### src/rtl/uart_pkg.sv
// Shared types and defaults for the UART transmit path.
// Holds the FIFO handshake FSM encoding and the default FIFO depth.
package uart_pkg;

  typedef enum logic [1:0] {
    TXF_IDLE,
    TXF_PRESENT,
    TXF_RELEASE
  } txf_state_t;

  localparam int UART_TXF_DEPTH_DEFAULT = 16;

endpackage

### src/rtl/uart_tx_fifo_mem.sv
// Byte storage for uart_tx_fifo.
// Clocked write port plus a combinational read port.
module uart_tx_fifo_mem #(
  parameter int DEPTH = 16,
  parameter int AW    = $clog2(DEPTH)
) (
  input  logic          clk,
  input  logic          rst_n,
  input  logic          we,
  input  logic [AW-1:0] waddr,
  input  logic [7:0]    wdata,
  input  logic [AW-1:0] raddr,
  output logic [7:0]    rdata
);

  logic [7:0] mem_q [DEPTH];

  always_ff @(posedge clk or negedge rst_n) begin
    if (!rst_n) begin
      for (int i = 0; i < DEPTH; i++) begin
        mem_q[i] <= 8'h00;
      end
    end else if (we) begin
      mem_q[waddr] <= wdata;
    end
  end

  assign rdata = mem_q[raddr];

endmodule

### src/rtl/uart_tx_fifo.sv
// Byte FIFO feeding uart_tx over a 4-phase valid/ack handshake.
// Define UART_TX_FIFO_OVF_EN to add the sticky ovf flag and ovf_clr.
module uart_tx_fifo
  import uart_pkg::*;
#(
  parameter int DEPTH = UART_TXF_DEPTH_DEFAULT,
  parameter int AW    = $clog2(DEPTH)
) (
  input  logic        clk,
  input  logic        rst_n,
  input  logic [7:0]  wr_data,
  input  logic        wr_en,
  output logic        full,
  output logic        empty,
  output logic [AW:0] level,
  output logic [7:0]  data,
  output logic        data_valid,
`ifdef UART_TX_FIFO_OVF_EN
  output logic        ovf,
  input  logic        ovf_clr,
`endif
  input  logic        tx_ack
);

  localparam logic [AW:0] DEPTH_C = (AW+1)'(DEPTH);
  localparam logic [AW:0] ONE_C   = (AW+1)'(1);

  txf_state_t    state_q, state_d;
  logic [7:0]    data_q, data_d;
  logic          valid_q, valid_d;
  logic [AW-1:0] wr_ptr_q, wr_ptr_d;
  logic [AW-1:0] rd_ptr_q, rd_ptr_d;
  logic [AW:0]   count_q, count_d;
  logic [7:0]    rd_data;
  logic          push;
  logic          pop;

  assign full       = (count_q == DEPTH_C);
  assign empty      = (count_q == '0);
  assign level      = count_q;
  assign data       = data_q;
  assign data_valid = valid_q;

  // full is the pre-pop value, so a write while full is dropped
  // even when the same edge pops.
  assign push = wr_en && !full;
  assign pop  = (state_q == TXF_PRESENT) && tx_ack;

  uart_tx_fifo_mem #(
    .DEPTH (DEPTH),
    .AW    (AW)
  ) u_mem (
    .clk   (clk),
    .rst_n (rst_n),
    .we    (push),
    .waddr (wr_ptr_q),
    .wdata (wr_data),
    .raddr (rd_ptr_q),
    .rdata (rd_data)
  );

  always_comb begin
    wr_ptr_d = wr_ptr_q;
    rd_ptr_d = rd_ptr_q;
    count_d  = count_q;
    if (push) begin
      wr_ptr_d = wr_ptr_q + AW'(1);
    end
    if (pop) begin
      rd_ptr_d = rd_ptr_q + AW'(1);
    end
    unique case (1'b1)
      (push && !pop): count_d = count_q + ONE_C;
      (pop && !push): count_d = count_q - ONE_C;
      default:        count_d = count_q;
    endcase
  end

  always_comb begin
    state_d = state_q;
    data_d  = data_q;
    valid_d = valid_q;
    unique case (state_q)
      TXF_IDLE: begin
        // A stale ack left over from uart_tx blocks a new request.
        if (!empty && !tx_ack) begin
          data_d  = rd_data;
          valid_d = 1'b1;
          state_d = TXF_PRESENT;
        end
      end
      TXF_PRESENT: begin
        if (tx_ack) begin
          valid_d = 1'b0;
          state_d = TXF_RELEASE;
        end
      end
      TXF_RELEASE: begin
        valid_d = 1'b0;
        if (!tx_ack) begin
          state_d = TXF_IDLE;
        end
      end
      default: begin
        valid_d = 1'b0;
        state_d = TXF_IDLE;
      end
    endcase
  end

  always_ff @(posedge clk or negedge rst_n) begin
    if (!rst_n) begin
      state_q  <= TXF_IDLE;
      data_q   <= 8'h00;
      valid_q  <= 1'b0;
      wr_ptr_q <= '0;
      rd_ptr_q <= '0;
      count_q  <= '0;
    end else begin
      state_q  <= state_d;
      data_q   <= data_d;
      valid_q  <= valid_d;
      wr_ptr_q <= wr_ptr_d;
      rd_ptr_q <= rd_ptr_d;
      count_q  <= count_d;
    end
  end

`ifdef UART_TX_FIFO_OVF_EN
  logic ovf_q, ovf_d;

  always_comb begin
    ovf_d = ovf_q;
    unique case (1'b1)
      (wr_en && full): ovf_d = 1'b1;
      ovf_clr:         ovf_d = 1'b0;
      default:         ovf_d = ovf_q;
    endcase
  end

  always_ff @(posedge clk or negedge rst_n) begin
    if (!rst_n) begin
      ovf_q <= 1'b0;
    end else begin
      ovf_q <= ovf_d;
    end
  end

  assign ovf = ovf_q;
`endif

endmodule

### config.mk
export PLATFORM = ihp-sg13g2
export DESIGN_NAME = uart_tx_fifo
export DESIGN_NICKNAME = d
export VERILOG_FILES = /design/src/rtl/uart_pkg.sv /design/src/rtl/uart_tx_fifo_mem.sv /design/src/rtl/uart_tx_fifo.sv
export SDC_FILE = /design/constraint.sdc
export NUM_CORES = 1
export LEC_CHECK = 0
export BUFFER_PORTS_ARGS = -buffer_cell sg13g2_buf_2
export CAP_MARGIN = 5
export CORE_MARGIN = 20
export CORE_UTILIZATION = 60
export CTS_CLUSTER_DIAMETER = 30
export DETAILED_ROUTE_END_ITERATION = 16
export PLACE_DENSITY = 0.89
export SLEW_MARGIN = 30
export SYNTH_ARGS = -nofsm -noshare
export SYNTH_HDL_FRONTEND = slang
export SYNTH_SLANG_ARGS = --single-unit
### constraint.sdc
create_clock -name clk -period 1.85 [get_ports clk]
set_input_delay 0.0925 -clock clk [delete_from_list [all_inputs] [get_ports clk]]
set_output_delay 0.0925 -clock clk [all_outputs]
set_load 0.02 [all_outputs]
**Word-level counts from Yosys, hierarchy flattened**

Cells that the tools add are included.

- Bits in latches: 0
- Flip-flop bits (word level): 152
- RAM bits: 0
- Memories: 0
- Output and inout port bits: 16
- ROM bits: 0

- Equality and inequality tests: 6
- Muxes and demuxes: 14
- Bitwise gates (word level): 2
- Reductions and logical operators: 17
- $lt $le $gt $ge: 3
- Shifts and indexed selects: 0
- Multiply operators: 0
- $add $sub $neg: 4
- Div/mod/pow operators: 0

Operator list:

| operator | count |
|---|---|
| $bwmux 128 | 1 |
| $bmux 8 s4 | 1 |
| $demux 8 s4 | 1 |
| $mux 8 | 3 |
| $ge 5x5->1 const B | 2 |
| $not 4->5 | 2 |
| $pmux 5 s2 | 1 |
| $add 4x1->4 const B | 2 |
| $logic_and 1x1->1 | 6 |
| $mux 2 | 3 |
| $ne 2x2->1 const B | 3 |
| $pmux 2 s3 | 1 |
| $add 5x1->5 const B | 1 |
| $eq 5x5->1 const B | 1 |
| $logic_not 1->1 | 5 |
| $logic_not 5->1 | 1 |
| $lt 5x1->1 const B | 1 |
| $sub 5x1->5 const B | 1 |
| $reduce_and 2->1 | 2 |
| $reduce_and 3->1 | 1 |
| $eq 2x1->1 const B | 1 |
| $eq 2x2->1 const B | 1 |
| $logic_not 2->1 | 1 |
| $mux 1 | 2 |
| 2 further kinds | 2 |

**Longest topological paths before layout**

Gate-level depths: netlist of the first run.

- Depth in word-level cells: 6
- Depth in mapped cells: 7
- Mapped depth without buffers: 4

**Modules after synthesis**

Synthesis of the first run repeated with hierarchy kept, for this count alone.

- Cell total of the unflattened synthesis: 476
- Area total of the unflattened synthesis: 12979.6 µm²

Modules (own cells, without submodules):

| module | area each (µm²) | sequential area each (µm²) | cells each | instances |
|---|---|---|---|---|
| uart_tx_fifo_mem | 10942.0 | 6270.6 | 385 | 1 |
| uart_tx_fifo | 2037.5 | 1175.7 | 91 | 1 |

**Worst setup path before layout of the first run**

OpenSTA, ideal clock, no wires.

- Kind: flip-flop to flip-flop
- From: reg count_q[2], in the netlist level[2]
- To: reg data_q[1], in the netlist data[1]
- Setup time: 0.118 ns
- Arrival time: 1.169 ns
- Stages on the path, launching flop included: 8
- Path buffers: 3
- Path slack: 0.563 ns
- Cells stage by stage: dfrbpq_1 buf_16 or4_1 buf_4 nor2_1 nor3_1 buf_2 mux2_1

- Cells in the longest elaborated chain, start to end: 4

Ends and longest elaborated chain:

| element | RTL line | RTL |
|---|---|---|
| start: declaration | uart_tx_fifo.sv:33 | `logic [AW:0] count_q, count_d;` |
| start signal: assignment | uart_tx_fifo.sv:125 | `count_q <= count_d;` |
| $logic_not 5->1 | uart_tx_fifo.sv:39 | `assign empty = (count_q == '0);` |
| named net empty | uart_tx_fifo.sv:14 | `output logic empty,` |
| $logic_not 1->1 | uart_tx_fifo.sv:86 | `if (!empty && !tx_ack) begin` |
| $logic_and 1x1->1 | uart_tx_fifo.sv:86 |  |
| $reduce_and 2->1 (no line) | -- |  |
| end signal: assignment | uart_tx_fifo.sv:121 | `data_q <= data_d;` |
| end: declaration | uart_tx_fifo.sv:29 | `logic [7:0] data_q, data_d;` |

The timed path passes the listed nets, and every way through them passes these cells.
A chain may end at the register's enable or synchronous reset.

**Final worst setup path of the first run**

- From: reg count_q[1], in the netlist level[1]
- To: reg u_mem.mem_q[92] in the netlist's numbering

- Cells in the longest elaborated chain, start to end: 3

Ends and longest elaborated chain:

| element | RTL line | RTL |
|---|---|---|
| $eq 5x5->1 | uart_tx_fifo.sv:38 | `assign full = (count_q == DEPTH_C);` |
| $logic_not 1->1 | uart_tx_fifo.sv:46 | `assign push = wr_en && !full;` |
| $logic_and 1x1->1 | uart_tx_fifo.sv:46 |  |
| end signal: indexed assignment | uart_tx_fifo_mem.sv:24 | `mem_q[waddr] <= wdata;` |
| end: declaration | uart_tx_fifo_mem.sv:16 | `logic [7:0] mem_q [DEPTH];` |

No other way between the ends.

==> impl_metrics.ini, run 1 <==
[status]
outcome = finished, violations left
violations = max-fanout violations

[cts]
cts.htree.levels = 5
cts-root-buf = buf_8
numCtsBuffers = 49
postCtsSetupRepairBufs = 0
post_cts_resized = 0
clock_path_buffers = 3
cts_num_sinks = 152
clk_latency_ns = 0.37
cts.clk_slew.worst_paths_ns = 0.03
cts_tree = built

[pwr]
p_leak_nw = 528
cellPowerDensity_mw_per_mm2 = 981
peakVddDrop_mv = 6.61

[global_route]
grt_overflow = 0
antenna_found_initial = 0
grt_max_degree = 17
grt_pass1_vias = 4741
grt_pass1_wl_um = 36100
grt_use_total_pct = 9.35

[sta]
finClkSkew_ns = 0.0166
slew_viol_final = 0
drv_fanout = 1
setup_viol = 0
grt_setup_unrepaired = no
worst_pin_slew_ns = 0.873
slew_headroom_pct = 65.2
fin_ws_ns = 0.137
tns_ns = 0
finalCritPeriodShare_pct = 92.6
hold_viol_final = 0
max_freq_mhz = 584
finalCriticalPeriod_ns = 1.71

[final_layout]
filler_cell_count = 769
fin_nets = 583
layout.cells.non_filler = 577
final_layout_size_suffix_gt1_share_pct = 14.7
synthToLayoutAreaGrowth_pct = 15.1
diodes = 0

[floorplanning]
die_area_mm2 = 0.0347
die_width_um = 186
row_count = 38
initial_utilization_pct = 61.3
ios = 28
coreArea_mm2 = 0.0210
taps = 0
die_y_um = 186

[setup_path]
crit_cells = 6
worstSetupPathType = register to register
slowest_delay_ns = 0.42
crit_top_cell = buf_1
slowest_stage = nand3_1
required_ns = 2.09
crit_family = simple AND/OR/NAND/NOR gates
reg2reg_depth = 6
cp.buffers_inverters = 2
arrival_ns = 1.95
endpoint_kind = register
cp-start-kind = register
worstPathCellList = nor4_1 -> a21oi_1 -> buf_1 -> buf_1 -> nand3_1 -> mux2_1
critPathMaxFanout = 8

[placed_design]
place_congestion = 0.472
preCtsSetupSlack_ns = 0.250
post-place-cells = 511
port-buffer-count = 27
hpwl_um = 14900

[synth]
syn_inst = 468
yosysSeqAreaShare_pct = 58.0
ys_warn_count = 1
synthTopCellsByArea = dfrbpq_1, mux2_1, mux4_1, buf_2, buf_1
synth_top_area_share_pct = 58.0
synth.distinct_cells = 31
synth-seq-cells = 152
syn_nets = 480
synth_top_area_cell = dfrbpq_1
netlist_area_mm2 = 0.0128
syn_area_per_cell_um2 = 27.4

[drt]
wl_metal2_um = 12400
drt_iter0_drc = 375
via_per_inst = 7.63
wl_per_cell_um = 40.2
drc_errors = 0
wl_metal3_um = 9550
wl_metal4_um = 1280
num_vias = 4402
first_pass_iters = 5
wirelength_um = 23200
ant_nets = 0

[flow_run]
maxCapViolations = 0

[hold_path]
whs_path_depth = 4
hold_class = input pin to register
stage by stage:
stage / hold WS (ns) / utilization (%) / instance area (µm²) / total power, mW
after floorplan: 0.190 / - / 12800 / 9.79
after global placement: 0.272 / 62.4 / 13100 / 10.4
after detailed placement: 0.274 / 62.4 / 13100 / 10.6
after CTS: 0.0417 / 70.5 / 14800 / 14.5
after global routing: 0.0584 / 70.5 / 14800 / 15.0
final: 0.0666 / 70.5 / 14800 / 14.5
final timing paths:
kind | start | end | slack, ns
hold reg to reg | rd_ptr_q[2] | rd_ptr_q[2] | 0.28
hold / removal | wr_en | level[4] | 0.07
setup / recovery | level[1] | u_mem.mem_q[92] | 0.14
max in group asynchronous | rst_n | u_mem.mem_q[31] | 1.18
setup reg to reg | level[1] | u_mem.mem_q[92] | 0.14
min in group asynchronous | rst_n | u_mem.mem_q[23] | 0.16
layout make-up:
type | instances | area (µm²) | share of cell area, %
clock buffers | 49 | 1500 | 10.2
repair buffers | 105 | 904 | 6.11
inverters | 7 | 38.1 | 0.258
clock inverters | 8 | 43.5 | 0.295
flip-flops and latches | 152 | 7450 | 50.4
multi-input cells | 256 | 4850 | 32.8
cells in the mapped netlist (all sizes together):
library cell  instances
a21oi                 7
nor2b                 4
xnor2                 9
nor3                  5
nand2b                1
and3                  1
nand2                 6
or4                   2
xor2                  2
inv                   7
nor2                  8
and2                  2
nand4                 4
mux4                 40
a221oi                2
nand3b                3
dfrbpq              152
buf                  53
nor4                  2
and4                  5
mux2                136
o21ai                 6
nand3                10
or2                   1
routing by layer:
metal / share of wire, % / global-route usage (%) / vias up
Metal2: 53 / 25.1 / 2138
Metal3: 41 / 13.4 / 167
Metal4: 5.5 / 0.354 / 3
Metal5: 0.082 / 0 / -
Metal1: - / - / 2094
repair_timing:
item	CTS	global route
hold endpoints to repair	32	0
hold buffers	9	0
setup endpoints to repair	0	0
kinds of logic (layout without fill, tap and decap cells):
group,Yosys count,in the layout,share of synthesized area [%]
and+or+nand+nor,54,54,4.27
buffers and inverters,60,169,4.31
AOI/OAI and AO/OA,15,15,1.14
xor gates and xnor gates,11,11,1.24
DFF,152,152,58.0
muxes,176,176,31.1
state kept, by name, summed over array words and instances (netlist names):
register     flops
data             8
data_valid       1
level            5
rd_ptr_q         4
state_q          2
u_mem.mem_q    128
wr_ptr_q         4
power by group:
part	internal [mW]	switching, mW
logic	2.14	1.38
registers	6.60	0.673
clock network	2.57	1.14
worst reg2reg max path, stage delays in order, from the launching register on:
cell,delay [ns]
dfrbpq_1,0.25
nor4_1,0.11
a21oi_1,0.21
buf_1,0.22
buf_1,0.13
nand3_1,0.42
mux2_1,0.24
layout by cell type, fill, tap and decap left out, types with 7 or more instances in the layout:
cell,n
dfrbpq_1,152
dlygate4sd3_1,9
buf_1,63
a21oi_1,7
nand3_1,10
buf_8,33
xnor2_1,9
inv_1,15
mux2_1,136
mux4_1,40
buf_2,33
nor2_1,8
buf_16,16
Note: power is estimated with default switching activity, not from simulation.
==> run 2, diff against run 1 <==
- CELL_PAD_IN_SITES_DETAIL_PLACEMENT: default -> 0
- CELL_PAD_IN_SITES_GLOBAL_PLACEMENT: default -> 1
- CORE_UTILIZATION: 60 -> 57
- PLACE_DENSITY: 0.89 -> 0.95
==> impl_metrics.ini, run 2 (same netlist as run 1, synthesis figures left out) <==
[status]
outcome = finished, violations left
violations = max-fanout violations

[floorplanning]
die_area_mm2 = 0.0361
coreArea_mm2 = 0.0221
die_y_um = 190
initial_utilization_pct = 58.2
ios = 28
row_count = 39
taps = 0
die_width_um = 190

[final_layout]
largest_register_ffs = 128
final_cell_area_mm2 = 0.0148
final_layout_size_suffix_gt1_share_pct = 15.4
diodes = 0
final_common_cell = dfrbpq_1
largest_register = u_mem.mem_q
synthToLayoutAreaGrowth_pct = 14.9
fin_nets = 578
final_cell_mix = dfrbpq_1, mux2_1, buf_1, mux4_1, buf_2

[pwr]
p_leak_nw = 599
cellPowerDensity_mw_per_mm2 = 972
fin_total_pwr_mw = 14.4
peakVddDrop_mv = 6.40

[global_route]
grt_use_total_pct = 8.08
grt_pass1_vias = 4564
antenna_found_initial = 0
grt_overflow = 0
grt_pass1_wl_um = 33500
grt_max_degree = 17

[setup_path]
rr_endpoint = u_mem.mem_q[102]
arrival_ns = 1.90
r2r_slack_ns = 0.19
endpoint_kind = register
cp-start-kind = register
cp-endpoint = u_mem.mem_q[102]
critPathMaxFanout = 8
required_ns = 2.09
worstSetupPathType = register to register
reg2reg_depth = 4
startpoint = level[3]
r2r_start = level[3]

[sta]
worst_pin_slew_ns = 0.820
slew_headroom_pct = 67.3
tns_ns = 0
finalCritPeriodShare_pct = 89.8
max_freq_mhz = 602
slew_viol_final = 0
setup_viol = 0
drv_fanout = 1
hold_viol_final = 0
finClkSkew_ns = 0.00630
finalCriticalPeriod_ns = 1.66
grt_setup_unrepaired = no

[drt]
wl_metal3_um = 9400
wl_metal2_um = 11400
wirelength_um = 21000
first_pass_iters = 6
via_per_inst = 7.22
drc_errors = 0
drt_iter0_drc = 294
wl_metal4_um = 226
ant_nets = 0
wl_per_cell_um = 36.7
num_vias = 4130

[hold_path]
whs_path_depth = 4
hold_class = input pin to register

[cts]
cts.clk_slew.worst_paths_ns = 0.03
cts.htree.levels = 5
cts_tree = built
postCtsSetupRepairBufs = 0
clock_path_buffers = 3
clk_latency_ns = 0.37
numCtsBuffers = 49
cts-root-buf = buf_8
cts_num_sinks = 152

[placed_design]
hpwl_um = 14700
port-buffer-count = 27
place_congestion = 0.471
placed_area_mm2 = 0.0131

[flow_run]
maxCapViolations = 0
[run 2: cell count changes in the layout (fill, tap and decap cells not counted), sizes merged]
cell / delta
buf: -5
[run 2: worst min-delay path by stage]
stage | start | endpoint | slack, ns
after floorplan | rst_n | data[0] | 0.19
after global placement | state_q[1] | data_valid | 0.28
after detailed placement | wr_data[0] | u_mem.mem_q[88] | 0.30
after CTS | wr_en | level[4] | 0.008
after global routing | wr_en | level[4] | 0.04
final | wr_en | level[4] | 0.03
[run 2: per-stage QoR]
stage          setup slack [ns]  util (%)  cells  hold WS (ns)
6_report                  0.189      66.9    572        0.0301
5_1_grt                  0.0313      66.9    572        0.0369
4_1_cts                   0.187      66.9    572       0.00817
3_5_place_dp              0.208      59.2    506         0.298
3_3_place_gp              0.278      59.2    506         0.283
2_1_floorplan             0.563         -    468         0.190
[run 2: per-layer routing]
| layer | track usage (%) | vias up | part of all wire (%) |
|---|---|---|---|
| Metal5 | 0 | - | 0 |
| Metal4 | 0 | 0 | 1.1 |
| Metal3 | 12.7 | 46 | 45 |
| Metal2 | 20.5 | 2004 | 54 |
| Metal1 | - | 2080 | - |
[run 2: layout make-up]
type                    instances  area [µm²]
inverters                       7        38.1
repair buffers                100         887
multi-input cells             256        4850
clock buffers                  49        1500
flip-flops and latches        152        7450
clock inverters                 8        43.5
fillers                       865        7310
[run 2: power breakdown]
group,total (mW),switching [mW],internal (mW)
Combinational,3.39,1.25,2.14
Clock,3.70,1.13,2.57
Sequential,7.27,0.672,6.60
Total,14.4,3.05,11.3
[run 2: what timing repair did]
item | in CTS | in global routing
endpoints found under the hold margin | 27 | 0
hold buffers | 9 | 0
resized for setup | 0 | 0
[run 2: worst max-delay path, stage by stage, from the launching register on]
cell and delay [ns]:
dfrbpq_1 0.24, or4_1 0.17, o21ai_1 0.22, nor4_2 0.60, mux2_1 0.30
==> run 3, diff against run 2 <==
- CORE_UTILIZATION: 57 -> 48
- PLACE_DENSITY: 0.95 -> 0.86
- clock period: 1.85 -> 1.3 ns (I/O delays scaled with it)
==> impl_metrics.ini, run 3 (same netlist as run 1, synthesis figures left out) <==
[cts]
cts-root-buf = buf_8
clock_path_buffers = 3
numCtsBuffers = 49
clk_latency_ns = 0.38
cts_tree = built
cts.clk_slew.worst_paths_ns = 0.02
cts.htree.levels = 5
cts_num_sinks = 152

[setup_path]
arrival_ns = 1.47
worstPathCellList = buf_8 -> buf_2 -> mux4_1 -> mux4_1 -> mux2_1
endpoint_kind = register
critPathMaxFanout = 7
slowest_stage = mux4_1
required_ns = 1.55
worstSetupPathType = register to register
crit_top_cell = mux4_1
slowest_delay_ns = 0.30
cp-start-kind = register

[global_route]
grt_use_total_pct = 6.88
grt_pass1_vias = 4634
antenna_found_initial = 0
grt_pass1_wl_um = 33000
grt_max_degree = 17
grt_overflow = 0

[sta]
finClkSkew_ns = 0.0199
grt_setup_unrepaired = yes
fin_ws_ns = 0.0727
finalCritPeriodShare_pct = 94.4
drv_fanout = 1
slew_viol_final = 0
slew_headroom_pct = 86.3
finalCriticalPeriod_ns = 1.23
setup_viol = 0
max_freq_mhz = 815
hold_viol_final = 0
worst_pin_slew_ns = 0.344

[floorplanning]
initial_utilization_pct = 49.6
die_y_um = 204
die_width_um = 204
ios = 28
die_area_mm2 = 0.0414
taps = 0
coreArea_mm2 = 0.0259
row_count = 42

[final_layout]
final_common_cell = dfrbpq_1
largest_register = u_mem.mem_q
largest_register_ffs = 128
final_cell_area_mm2 = 0.0153
synthToLayoutAreaGrowth_pct = 19.2
final_cell_mix = dfrbpq_1, mux2_1, buf_1, buf_8, mux4_1
final_layout_size_suffix_gt1_share_pct = 18.6
diodes = 0
fin_nets = 609

[drt]
drc_errors = 0
num_vias = 4201
wl_per_cell_um = 34.5
via_per_inst = 6.97
wirelength_um = 20800
first_pass_iters = 5
ant_nets = 0
wl_metal2_um = 10900
wl_metal4_um = 378
wl_metal3_um = 9490
drt_iter0_drc = 182

[placed_design]
preCtsSetupSlack_ns = -0.0269
placed_area_mm2 = 0.0135
place_congestion = 0.471
hpwl_um = 15200
port-buffer-count = 27

[pwr]
p_leak_nw = 803
cellPowerDensity_mw_per_mm2 = 1350
fin_total_pwr_mw = 20.6
peakVddDrop_mv = 16.8

[status]
violations = max-fanout violations
outcome = finished, violations left

[flow_run]
maxCapViolations = 0

[hold_path]
hold_class = input pin to register
## run 3: changes by cell type in the layout (fill, tap and decap cells not counted), sizes merged
cell | before | now
buf | 140 | 171
## run 3: what timing repair did
item | CTS | global route
gates cloned | 0 | 0
hold buffers | 9 | 0
pin swaps | 2 | 3
resized for setup | 2 | 2
setup buffers | 2 | 2
endpoints found under the setup margin | 24 | 64
endpoints found under the hold margin | 28 | 0
## run 3: through the flow
stage                     hold slack (ns)  cells  util [%]  TNS [ns]
after detailed placement            0.279    533      52.2    -0.158
after CTS                          0.0379    601      58.9         0
final                              0.0445    603      59.1         0
after global placement              0.268    533      52.2         0
after floorplan                     0.162    468         -         0
after global routing               0.0169    603      59.1   -0.0298
## run 3: where the power goes
| group | internal, mW | total, mW | switching [mW] |
|---|---|---|---|
| sequential | 9.39 | 10.2 | 0.855 |
| combinational | 3.26 | 5.13 | 1.87 |
| clock | 3.66 | 5.25 | 1.58 |
| total | 16.3 | 20.6 | 4.30 |
## run 3: worst max-delay path: cells and delay by family (launching register included)
family                 cells  cell delay, ns
DFF                        1            0.20
muxes                      3            0.64
buffers and inverters      2            0.27
## run 3: metal layers
metal   share of wire, %  global-route usage (%)  up-vias
Metal3                46                    11.3       67
Metal4               1.8                  0.0425        2
Metal5             0.034                       0        -
Metal2                52                    16.7     1974
Metal1                 -                       -     2158
## run 3: area by class of cell
class,count,area [µm²]
Fill cell,1184,10600
Sequential cell,152,7450
Multi-Input combinational cell,256,4870
Clock buffer,49,1500
Timing Repair Buffer,131,1410
Clock inverter,8,43.5
Inverter,7,38.1
## run 3: worst paths after layout
| check | startpoint | endpoint | slack [ns] | cells after the start |
|---|---|---|---|---|
| max | rd_ptr_q[2] | data[0] | 0.07 | 5 |
| min | wr_data[6] | u_mem.mem_q[78] | 0.04 | 3 |
| max reg2reg | rd_ptr_q[2] | data[0] | 0.07 | 5 |
| min reg2reg | state_q[1] | data_valid | 0.31 | 1 |
| max in group asynchronous | rst_n | u_mem.mem_q[112] | 0.79 | 3 |
| min in group asynchronous | rst_n | u_mem.mem_q[18] | 0.08 | 2 |
